File: src/rtl/muldiv_unit.sv
// Iterative MULT/MULTU/DIV/DIVU engine for the EX stage, writing HI/LO with a fixed or early-out latency.
// Optional macro MULDIV_EARLY_OUT_EN: multiplies leave RUN once the remaining multiplier bits are zero.
module muldiv_unit #(
  parameter int WIDTH = 32,
  parameter int CNTW  = 6
) (
  input  logic             clk,
  input  logic             reset,
  input  logic             start,
  input  logic [1:0]       op,
  input  logic [WIDTH-1:0] srca,
  input  logic [WIDTH-1:0] srcb,
  input  logic             flush,
  output logic             busy,
  output logic             done,
  output logic [WIDTH-1:0] hi,
  output logic [WIDTH-1:0] lo,
  output logic             div_by_zero,
  output logic [1:0]       dbg_state
);

  // Handshake: start is taken only when the unit is idle (busy=0, done=0);
  // busy stays high from the accepting edge until the edge that raises done;
  // done is a single-cycle pulse and hi/lo are valid from that cycle onward.

  typedef enum logic [1:0] {
    S_IDLE = 2'd0,
    S_RUN  = 2'd1,
    S_FIX  = 2'd2,
    S_DONE = 2'd3
  } state_t;

  state_t               state_q, state_d;
  logic [CNTW-1:0]      cnt_q, cnt_d;
  logic                 is_div_q, is_div_d;
  logic                 neg_res_q, neg_res_d;
  logic                 neg_rem_q, neg_rem_d;
  logic                 dz_q, dz_d;
  logic [2*WIDTH-1:0]   acc_q, acc_d;
  logic [2*WIDTH-1:0]   opb_q, opb_d;
  logic [WIDTH-1:0]     mplier_q, mplier_d;
  logic [WIDTH-1:0]     hi_q, hi_d;
  logic [WIDTH-1:0]     lo_q, lo_d;
  logic                 busy_q, busy_d;
  logic                 done_q, done_d;
  logic                 dbz_q, dbz_d;

  logic                 in_signed;
  logic                 a_neg, b_neg;
  logic [WIDTH-1:0]     a_mag, b_mag;
  logic [WIDTH:0]       rem_sh, rem_diff;
  logic                 q_bit;
  logic [2*WIDTH-1:0]   prod_fix;
  logic [WIDTH-1:0]     quo_fix, rem_fix;
  logic                 early_exit;

  // Operand decode for the capture cycle
  always_comb begin
    in_signed = ~op[0];
    a_neg     = in_signed & srca[WIDTH-1];
    b_neg     = in_signed & srcb[WIDTH-1];
    a_mag     = a_neg ? (~srca + 1'b1) : srca;
    b_mag     = b_neg ? (~srcb + 1'b1) : srcb;
  end

  // Restoring divide step: acc holds {remainder, dividend bits still to shift in}
  always_comb begin
    rem_sh   = acc_q[2*WIDTH-1:WIDTH-1];
    rem_diff = rem_sh - {1'b0, opb_q[WIDTH-1:0]};
    q_bit    = ~rem_diff[WIDTH];
  end

  always_comb begin
    prod_fix = neg_res_q ? (~acc_q + 1'b1) : acc_q;
    quo_fix  = neg_res_q ? (~acc_q[WIDTH-1:0] + 1'b1) : acc_q[WIDTH-1:0];
    rem_fix  = neg_rem_q ? (~acc_q[2*WIDTH-1:WIDTH] + 1'b1) : acc_q[2*WIDTH-1:WIDTH];
  end

`ifdef MULDIV_EARLY_OUT_EN
  // At least one iteration always runs, so the shortest multiply is still 3 cycles.
  assign early_exit = ~is_div_q && (mplier_q == '0) && (cnt_q != CNTW'(WIDTH));
`else
  assign early_exit = 1'b0;
`endif

  always_comb begin
    state_d   = state_q;
    cnt_d     = cnt_q;
    is_div_d  = is_div_q;
    neg_res_d = neg_res_q;
    neg_rem_d = neg_rem_q;
    dz_d      = dz_q;
    acc_d     = acc_q;
    opb_d     = opb_q;
    mplier_d  = mplier_q;
    hi_d      = hi_q;
    lo_d      = lo_q;
    busy_d    = busy_q;
    done_d    = 1'b0;
    dbz_d     = 1'b0;

    case (state_q)
      S_IDLE: begin
        if (start && !flush) begin
          state_d   = S_RUN;
          cnt_d     = CNTW'(WIDTH);
          busy_d    = 1'b1;
          is_div_d  = op[1];
          neg_res_d = a_neg ^ b_neg;
          neg_rem_d = a_neg;
          dz_d      = op[1] && (srcb == '0);
          if (op[1]) begin
            // A zero divisor keeps the raw dividend so it can be returned in hi.
            acc_d    = {{WIDTH{1'b0}}, (srcb == '0) ? srca : a_mag};
            opb_d    = {{WIDTH{1'b0}}, b_mag};
            mplier_d = '0;
          end else begin
            acc_d    = '0;
            opb_d    = {{WIDTH{1'b0}}, a_mag};
            mplier_d = b_mag;
          end
        end
      end

      S_RUN: begin
        if (flush) begin
          state_d = S_IDLE;
          busy_d  = 1'b0;
        end else if ((cnt_q == '0) || early_exit) begin
          state_d = S_FIX;
        end else begin
          cnt_d = cnt_q - 1'b1;
          if (!is_div_q) begin
            acc_d    = acc_q + (mplier_q[0] ? opb_q : '0);
            opb_d    = {opb_q[2*WIDTH-2:0], 1'b0};
            mplier_d = {1'b0, mplier_q[WIDTH-1:1]};
          end else if (!dz_q) begin
            acc_d = {(q_bit ? rem_diff[WIDTH-1:0] : rem_sh[WIDTH-1:0]),
                     acc_q[WIDTH-2:0], q_bit};
          end
        end
      end

      S_FIX: begin
        if (flush) begin
          state_d = S_IDLE;
          busy_d  = 1'b0;
        end else begin
          state_d = S_DONE;
          busy_d  = 1'b0;
          done_d  = 1'b1;
          dbz_d   = dz_q;
          if (!is_div_q) begin
            hi_d = prod_fix[2*WIDTH-1:WIDTH];
            lo_d = prod_fix[WIDTH-1:0];
          end else if (dz_q) begin
            hi_d = acc_q[WIDTH-1:0];
            lo_d = '1;
          end else begin
            hi_d = rem_fix;
            lo_d = quo_fix;
          end
        end
      end

      S_DONE: begin
        state_d = S_IDLE;
      end

      default: begin
        state_d = S_IDLE;
        busy_d  = 1'b0;
      end
    endcase
  end

  always_ff @(posedge clk) begin
    if (reset) begin
      state_q   <= S_IDLE;
      cnt_q     <= '0;
      is_div_q  <= 1'b0;
      neg_res_q <= 1'b0;
      neg_rem_q <= 1'b0;
      dz_q      <= 1'b0;
      acc_q     <= '0;
      opb_q     <= '0;
      mplier_q  <= '0;
      hi_q      <= '0;
      lo_q      <= '0;
      busy_q    <= 1'b0;
      done_q    <= 1'b0;
      dbz_q     <= 1'b0;
    end else begin
      state_q   <= state_d;
      cnt_q     <= cnt_d;
      is_div_q  <= is_div_d;
      neg_res_q <= neg_res_d;
      neg_rem_q <= neg_rem_d;
      dz_q      <= dz_d;
      acc_q     <= acc_d;
      opb_q     <= opb_d;
      mplier_q  <= mplier_d;
      hi_q      <= hi_d;
      lo_q      <= lo_d;
      busy_q    <= busy_d;
      done_q    <= done_d;
      dbz_q     <= dbz_d;
    end
  end

  assign busy        = busy_q;
  assign done        = done_q;
  assign hi          = hi_q;
  assign lo          = lo_q;
  assign div_by_zero = dbz_q;
  assign dbg_state   = state_q;

endmodule
File: config.mk
export PLATFORM = ihp-sg13g2
export DESIGN_NAME = muldiv_unit
export DESIGN_NICKNAME = d
export VERILOG_FILES = /design/src/rtl/muldiv_unit.sv
export SDC_FILE = /design/constraint.sdc
export NUM_CORES = 1
export LEC_CHECK = 0
export BUFFER_PORTS_ARGS = -buffer_cell sg13g2_buf_4
export CAP_MARGIN = 20
export CORE_UTILIZATION = 60
export CTS_BUF_LIST = sg13g2_buf_8
export CTS_CLUSTER_DIAMETER = 80
export DETAILED_ROUTE_END_ITERATION = 10
export GPL_ROUTABILITY_DRIVEN = 0
export PLACE_DENSITY = 0.86
export SYNTH_ARGS = -nofsm -noshare
export SYNTH_HDL_FRONTEND = slang
export SYNTH_SLANG_ARGS = --single-unit
File: constraint.sdc
create_clock -name clk -period 6.92 [get_ports clk]
set_clock_uncertainty 0.1 [all_clocks]
set_input_delay 1.038 -clock clk [delete_from_list [all_inputs] [get_ports clk]]
set_output_delay 1.038 -clock clk [all_outputs]
set_load 0.02 [all_outputs]
==> results of run 1 <==
## final timing paths
path	endpoint	slack [ns]
worst max-delay path	acc_q[43]	2.86
worst min-delay path	hi[7]	0.20
worst max register to register	acc_q[43]	2.86
worst min register to register	hi[7]	0.20
## worst max-delay path: stages (launching register included)
cell and delay [ns]:
dfrbpq_1 0.25, buf_1 0.18, nor2b_1 0.11, nor4_2 0.17, a221oi_1 0.19, a221oi_1 0.41, nand2_2 0.20, a221oi_1 0.22
nor2b_1 0.14, a21o_1 0.19, o21ai_1 0.12, a22oi_1 0.20, o21ai_1 0.11, nand4_1 0.26, xnor2_1 0.18, buf_1 0.25
buf_1 0.25, nor2_1 0.10, xor2_1 0.11, a22oi_1 0.13, o21ai_1 0.06
## per-stage QoR
stage               setup WS (ns)   util  cells  area [um^2]
floorplan                    3.31      -   3874        45500
global route                 2.56  0.661   3996        47800
CTS                          3.01  0.661   3996        47800
finish                       2.86  0.661   3996        47800
detailed placement           2.71  0.643   3936        46600
global placement             2.77  0.643   3936        46600
## cell type report
type / instances / area (um^2)
inverters: 103 / 568
repair buffers: 555 / 5030
tie cells: 239 / 1730
multi-input cells: 2800 / 27500
clock inverters: 11 / 99.8
clock buffers: 49 / 1160
flip-flops and latches: 239 / 11700
fillers: 3892 / 24600
## report_power, final
group | total (mW) | internal (mW) | switching (mW)
Clock | 0.958 | 0.533 | 0.424
Combinational | 0.661 | 0.234 | 0.426
Sequential | 1.99 | 1.94 | 0.0495
## cells in the final DEF (no fill, tap or decap), types with 114 or more instances in the layout
cell      synthesis  layout
dfrbpq_1        239     239
tiehi             1     239
buf_1           409     417
buf_4            29     138
o21ai_1         472     472
xnor2_1         251     251
nor3_1          122     122
a22oi_1         153     153
nor2b_1         121     121
nor2_1          399     399
nand2_1         359     359
a21oi_1         269     269
a221oi_1        114     114
## layer usage
metal | part of all wire | GRT usage | vias up | routed length [um]
Metal3 | 0.46 | 0.257 | 1569 | 52200
Metal2 | 0.43 | 0.355 | 12100 | 48600
Metal1 | - | - | 12900 | -
Metal5 | 0.0074 | 0.00125 | - | 829
Metal4 | 0.098 | 0.0105 | 80 | 11000
## logic make-up after synthesis
family,Yosys count
AND/OR/NAND/NOR,1390
AO/OA/AOI/OAI,1037
buffers and inverters,596
XOR/XNOR,359
flip-flops,239
multiplexers,14
other,1
## state kept, by name (all words and copies together), names as in the netlist
name         flops
lo              32
busy             1
div_by_zero      1
is_div_q         1
done             1
hi              32
opb_q           64
dbg_state        2
neg_res_q        1
dz_q             1
mplier_q        32
neg_rem_q        1
acc_q           64
cnt_q            6
==> impl_metrics.yaml, run 1 <==
cts:
  clock_path_buffers: 3
  cts_sinks: 239
  cts_root_buf: "buf_8"
  cts_tree: "done"
  ctsHtreeMaxLevel: 3
  cts_resized: 0
  cts_buffers: 43
  path_clk_slew_ns: 0.04
  cts_setup_buffers: 0
  clk_latency_ns: 0.32
  hold_buffers: 0
synth:
  synth_comb_area_leader: "simple AND/OR/NAND/NOR gates"
  yosys.area_share.simple: 0.266
  ys_types: 37
  synth_area_leader_cell: "dfrbpq_1"
  synth.area.top_cells: "dfrbpq_1 27%, o21ai_1 9.8%, xnor2_1 8.3%, buf_1 6.8%, nor2_1 6.6%"
  yosysMostFrequentCell: "o21ai_1"
  synth_xor_area_frac: 0.119
  synth_compound_area_frac: 0.238
  syn_avg_cell_area_um2: 12.0
  synth.area.mux_share: 0.00580
  yosysWarnings: 1
  yosys.area.top_type_share: 0.268
  synth_common_cells: "472 x o21ai_1, 409 x buf_1, 399 x nor2_1, 359 x nand2_1, 269 x a21oi_1"
  synth_seq_cells: 239
  seq_area_frac_synth: 0.268
  postSynthCellCount: 3636
  synth.cell_area_um2: 43800
  ys.flop_type: "dfrbpq_1"
detailed_routing:
  drtPass1Iterations: 6
  drc: 0
  routed_wl_um: 113000
  ant_nets: 0
  drtIter0Drc: 2464
  wire_per_inst_um: 28.2
  num_vias: 26700
  viasPerCell: 6.67
global_routing:
  grt_pass1_vias: 24600
  overflow: 0
  grt_pass1_wl_um: 170000
  grt_usage: 0.154
  grt_max_degree: 9
  antenna_found_initial: 0
final_layout:
  antenna_cells: 0
  drive_above_1_share: 0.0526
  area_growth_pct: 9.26
  fin_nets: 4051
floorplanning:
  core_area_um2: 72400
  fp.dieH_um: 305
  die_area_um2: 93100
  die_x_um: 305
  tap_cells: 0
  initial_core_util: 0.605
  num_rows: 71
  pin_count: 139
sta:
  period_minus_slack_ns: 4.06
  fin_tns_setup_ns: 0
  setup_viol: 0
  timing.fmax_mhz: 246
  slew_headroom: 0.728
  worst_slew_pin_slew_ns: 0.682
  hold_ws_ns: 0.197
  finalHoldViolCount: 0
  min_period_over_period: 0.587
  maxSlewViolCount: 0
  drv_fanout: 0
  rsz0062_at_grt: "no"
worst_setup_path:
  rr_startpoint: "opb_q[7]"
  critPathKind: "reg2reg"
  end_kind: "register"
  cp-start-kind: "register"
  worst_ep_required_time_ns: 7.01
  crit_start: "opb_q[7]"
  crit_arrival_ns: 4.15
  r2r.worst_path.cells: 20
  cp_max_fo: 8
worst_hold_path:
  hold_depth: 2
  min_from: "hi[7]"
  hold_class: "reg2reg"
place:
  io_buffers: 138
  dp_hpwl_um: 91200
job:
  drv_cap: 0
power_and_ir_drop:
  total_power_mw: 3.61
  ir_drop_mv: 2.28
  power_leakage_nw: 1740
  power_density_nw_per_um2: 75.5
status:
  status: "complete, no violations"
(Power assumes the default switching activity.)
==> run 2: changes to the inputs <==
==> constraint.sdc (replaced) <==
create_clock -name clk -period 4 [get_ports clk]
set_clock_uncertainty 0.1 [all_clocks]
set_input_delay 0.6 -clock clk [delete_from_list [all_inputs] [get_ports clk]]
set_output_delay 0.6 -clock clk [all_outputs]
set_load 0.02 [all_outputs]
==> run 2 against run 1 <==
Compared with the run above:
- via count up 1.0%
- sequential power up 73%
- largest power group unchanged
- flip-flop and latch count is the same
- first-iteration DRC count grew 1.1%
- global-route usage increased by 0.27 points
- combinational power rose by 74%
- die area is the same
- cell area is 0.31% higher
==> impl_metrics.yaml, run 2 (synthesized netlist as in run 1, its figures left out) <==
global_routing:
  grt_pass1_wl_um: 173000
  antenna_found_initial: 0
  overflow: 0
  grt_usage: 0.156
  grt_pass1_vias: 25100
  grt_max_degree: 9
worst_hold_path:
  min_from: "hi[7]"
  hold_depth: 2
  hold_end: "hi[7]"
  hold_class: "reg2reg"
final_layout:
  layout_common_cells: "472 x o21ai_1, 429 x buf_1, 399 x nor2_1, 359 x nand2_1, 269 x a21oi_1"
  fin_nets: 4069
  top_regs: "acc_q: 64 flops, opb_q: 64 flops"
  seq_area_um2: 11700
  multiInputGateArea_um2: 27500
  area_growth_pct: 9.59
  filler_cell_count: 3900
  antenna_cells: 0
  mostFrequentLayoutCell: "o21ai_1"
  drive_above_1_share: 0.0541
detailed_routing:
  wire_per_inst_um: 28.6
  viasPerCell: 6.72
  routed_wl_um: 115000
  metal2_length_um: 49000
  drtIter0Drc: 2492
  drc: 0
  ant_nets: 0
  wl_metal4_um: 11800
  num_vias: 26900
  dr_wl_metal3_um: 52800
  drtPass1Iterations: 7
cts:
  clk_latency_ns: 0.31
  cts_resized: 0
  ctsHtreeMaxLevel: 3
  hold_buffers: 0
  clock_path_buffers: 3
  cts_tree: "done"
  cts_setup_buffers: 0
  cts_buffers: 42
  path_clk_slew_ns: 0.04
  cts_sinks: 239
  cts_root_buf: "buf_8"
sta:
  worst_slack_ns: 0.338
  rsz0062_at_grt: "no"
  slew_headroom: 0.795
  worst_slew_pin_slew_ns: 0.514
  fin_tns_setup_ns: 0
  drv_fanout: 0
  timing.fmax_mhz: 273
  period_minus_slack_ns: 3.66
  min_period_over_period: 0.916
  maxSlewViolCount: 0
  finalHoldViolCount: 0
  setup_viol: 0
worst_setup_path:
  worst_ep_required_time_ns: 4.09
  rr_startpoint: "acc_q[40]"
  critPathKind: "reg2reg"
  r2r.worst_path.cells: 18
  crit_start: "acc_q[40]"
  crit_arrival_ns: 3.75
  cp_max_fo: 8
  r2r-end: "acc_q[43]"
  end_kind: "register"
  cp-start-kind: "register"
  rrSetupSlack_ns: 0.34
place:
  pre_cts_slack_ns: 0.416
  dp_hpwl_um: 93500
  io_buffers: 138
floorplanning:
  num_rows: 71
  initial_core_util: 0.605
  fp.dieH_um: 305
  die_x_um: 305
  core_area_um2: 72400
  pin_count: 139
  die_area_um2: 93100
  tap_cells: 0
power_and_ir_drop:
  power_density_nw_per_um2: 130
  power_leakage_nw: 1730
  ir_drop_mv: 4.93
job:
  drv_cap: 0
status:
  status: "complete, no violations"
[run 2: worst max-delay path by stage]
| stage | cells past startpoint | slack (ns) | to |
|---|---|---|---|
| final | 18 | 0.34 | acc_q[43] |
| after floorplan | 22 | 0.83 | acc_q[19] |
| after detailed placement | 18 | 0.42 | acc_q[19] |
| after global routing | 18 | 0.01 | acc_q[43] |
| after CTS | 18 | 0.41 | acc_q[52] |
| after global placement | 18 | 0.52 | acc_q[19] |
[run 2: metrics by stage]
step                      cells   util  hold slack, ns  power [mW]  cell area [um^2]
after floorplan            3874      -           0.186        4.26             45500
after global placement     3955  0.645           0.181        4.55             46700
after detailed placement   3955  0.645           0.185        4.58             46700
after CTS                  4013  0.663           0.195        6.20             48000
after global routing       4013  0.663           0.207        6.44             48000
final                      4013  0.663           0.194        6.25             48000
[run 2: per-layer routing]
layer   part of all wire  track usage
Metal5             0.010      0.00272
Metal3              0.46        0.260
Metal4              0.10       0.0159
Metal2              0.43        0.356
[run 2: final cells by class]
class                      instances  area share
clock buffer                      50      0.0246
clock inverter                     8     0.00140
tie                              239      0.0362
sequential                       239       0.244
inverter                         103      0.0118
timing repair buffer             574       0.108
multi-input combinational       2800       0.574
[run 2: report_power, final]
group          internal (mW)  switching, mW  total (mW)
Clock                  0.932          0.718        1.65
Sequential              3.36         0.0850        3.44
Combinational          0.409          0.743        1.15
[run 2: critical path, stage by stage (launching register included)]
cell      delay [ns]
dfrbpq_1        0.27
nor2b_1         0.09
nor4_2          0.21
a221oi_1        0.20
a221oi_1        0.38
nand2_2         0.16
a221oi_1        0.23
nor2b_1         0.16
a21oi_1         0.15
a21o_1          0.16
a22oi_1         0.13
o21ai_1         0.10
nand4_1         0.25
xnor2_1         0.34
buf_4           0.24
nor2_1          0.07
xor2_1          0.10
a22oi_1         0.14
o21ai_1         0.07
==> run 3: changes to the inputs <==
==> constraint.sdc (replaced) <==
create_clock -name clk -period 3.7 [get_ports clk]
set_clock_uncertainty 0.1 [all_clocks]
set_input_delay 0.555 -clock clk [delete_from_list [all_inputs] [get_ports clk]]
set_output_delay 0.555 -clock clk [all_outputs]
set_load 0.02 [all_outputs]
==> run 3 against run 2 <==
Compared with the run above:
- total power increased by 9.2%
- largest cell class unchanged
- highest routed layer unchanged
- largest power group unchanged
- clock-buffer cell count increased by 1
- global-route usage about the same
==> impl_metrics.yaml, run 3 (synthesized netlist as in run 1, its figures left out) <==
status:
  status: "complete, no violations"
final_layout:
  multiInputGateArea_um2: 27500
  antenna_cells: 0
  mostFrequentLayoutCell: "o21ai_1"
  stdcell_area_um2: 48300
  fin_cells: 4043
  seq_area_um2: 11700
  fin_nets: 4096
  top_regs: "acc_q: 64 flops, opb_q: 64 flops"
  layout_common_cells: "472 x o21ai_1, 438 x buf_1, 399 x nor2_1, 359 x nand2_1, 269 x a21oi_1"
  area_growth_pct: 10.3
  drive_above_1_share: 0.0579
  filler_cell_count: 3875
worst_setup_path:
  rr_startpoint: "acc_q[1]"
  rrSetupSlack_ns: 0.25
  crit_arrival_ns: 3.54
  end_kind: "register"
  r2r-end: "hi[22]"
  path_cells: "or4_1 -> nor4_2 -> and4_1 -> nand3b_1 -> nor4_2 -> nand3b_1 -> or4_1 -> or4_1 -> or3_1 -> nor2b_2 -> nand2_2 -> nor3_2 -> inv_4 -> o21ai_1 -> xnor2_1 -> nor3_1 -> or2_1"
  cp-start-kind: "register"
  cp_slowest_stage_delay_ns: 0.31
  r2r.worst_path.cells: 17
  cpMaxStageDelayCell: "nor3_2"
  cp_common_cell: "or4_1"
  cp_max_fo: 8
  worst_ep_required_time_ns: 3.79
  critPathKind: "reg2reg"
job:
  drv_cap: 0
detailed_routing:
  wire_per_inst_um: 28.2
  ant_nets: 0
  drtIter0Drc: 2336
  routed_wl_um: 114000
  drc: 0
  viasPerCell: 6.65
  drtPass1Iterations: 5
  num_vias: 26900
floorplanning:
  initial_core_util: 0.605
  tap_cells: 0
  num_rows: 71
  pin_count: 139
  fp.dieH_um: 305
  core_area_um2: 72400
  die_area_um2: 93100
  die_x_um: 305
place:
  dp_hpwl_um: 93100
  placed_area_um2: 47000
  io_buffers: 138
  pre_cts_slack_ns: 0.240
  dp_cells: 3980
sta:
  rsz0062_at_grt: "no"
  timing.fmax_mhz: 290
  min_period_over_period: 0.933
  setup_viol: 0
  finalHoldViolCount: 0
  drv_fanout: 0
  period_minus_slack_ns: 3.45
  maxSlewViolCount: 0
  fin_tns_setup_ns: 0
  worst_slack_ns: 0.247
  slew_headroom: 0.763
  hold_ws_ns: 0.194
  worst_slew_pin_slew_ns: 0.594
cts:
  clock_path_buffers: 3
  path_clk_slew_ns: 0.04
  ctsHtreeMaxLevel: 3
  cts_setup_buffers: 0
  clk_latency_ns: 0.32
  hold_buffers: 0
  cts_buffers: 44
  cts_tree: "done"
  cts_resized: 0
  cts_sinks: 239
  cts_root_buf: "buf_8"
worst_hold_path:
  hold_end: "hi[11]"
  min_from: "hi[11]"
  hold_depth: 2
  hold_class: "reg2reg"
global_routing:
  grt_max_degree: 9
  grt_pass1_wl_um: 173000
  grt_pass1_vias: 25200
  antenna_found_initial: 0
  grt_usage: 0.156
  overflow: 0
power_and_ir_drop:
  power_density_nw_per_um2: 141
  ir_drop_mv: 11.7
  power_leakage_nw: 1720
[run 3: changes by cell type in the layout (fill, tap and decap cells not counted), sizes merged]
cell  delta
buf     +26
inv      +4
[run 3: final cells by class]
cell class / count / share of cell area
Timing Repair Buffer: 599 / 0.112
Sequential cell: 239 / 0.243
Inverter: 103 / 0.0118
Multi-Input combinational cell: 2800 / 0.570
Tie cell: 239 / 0.0359
Clock buffer: 51 / 0.0249
Clock inverter: 12 / 0.00222
[run 3: metrics by stage]
stage                     power, mW   util
after floorplan                4.60      -
after global placement         4.94  0.649
after detailed placement       4.96  0.649
after CTS                      6.76  0.667
after global routing           7.03  0.667
final                          6.82  0.667
[run 3: worst max-delay path by stage]
stage / cells after the start / start / to
after floorplan: 27 / acc_q[0] / hi[22]
after CTS: 16 / acc_q[1] / hi[24]
after global placement: 17 / srcb[0] / acc_q[4]
after global routing: 16 / acc_q[1] / hi[24]
after detailed placement: 17 / srcb[0] / acc_q[4]
final: 17 / acc_q[1] / hi[22]
[run 3: worst max-delay path: cells and delay by family, from the launching register on]
family                    cells  cell delay (ns)
AOI/OAI and AO/OA             1             0.11
buffers and inverters         1             0.07
and+or+nand+nor              14             2.78
DFF                           1             0.20
xor gates and xnor gates      1             0.08
[run 3: routing by layer]
| metal | track usage | share of wire | wire length (um) | vias to the layer above |
|---|---|---|---|---|
| Metal1 | - | - | - | 13000 |
| Metal2 | 0.350 | 0.43 | 48700 | 12200 |
| Metal3 | 0.263 | 0.46 | 52900 | 1582 |
| Metal4 | 0.0197 | 0.10 | 11600 | 78 |
| Metal5 | 0.000956 | 0.0077 | 876 | - |
[run 3: power by group]
group          switching, mW  total (mW)  internal [mW]
clock network          0.804        1.84           1.04
registers             0.0950        3.72           3.63
logic                  0.800        1.25          0.452
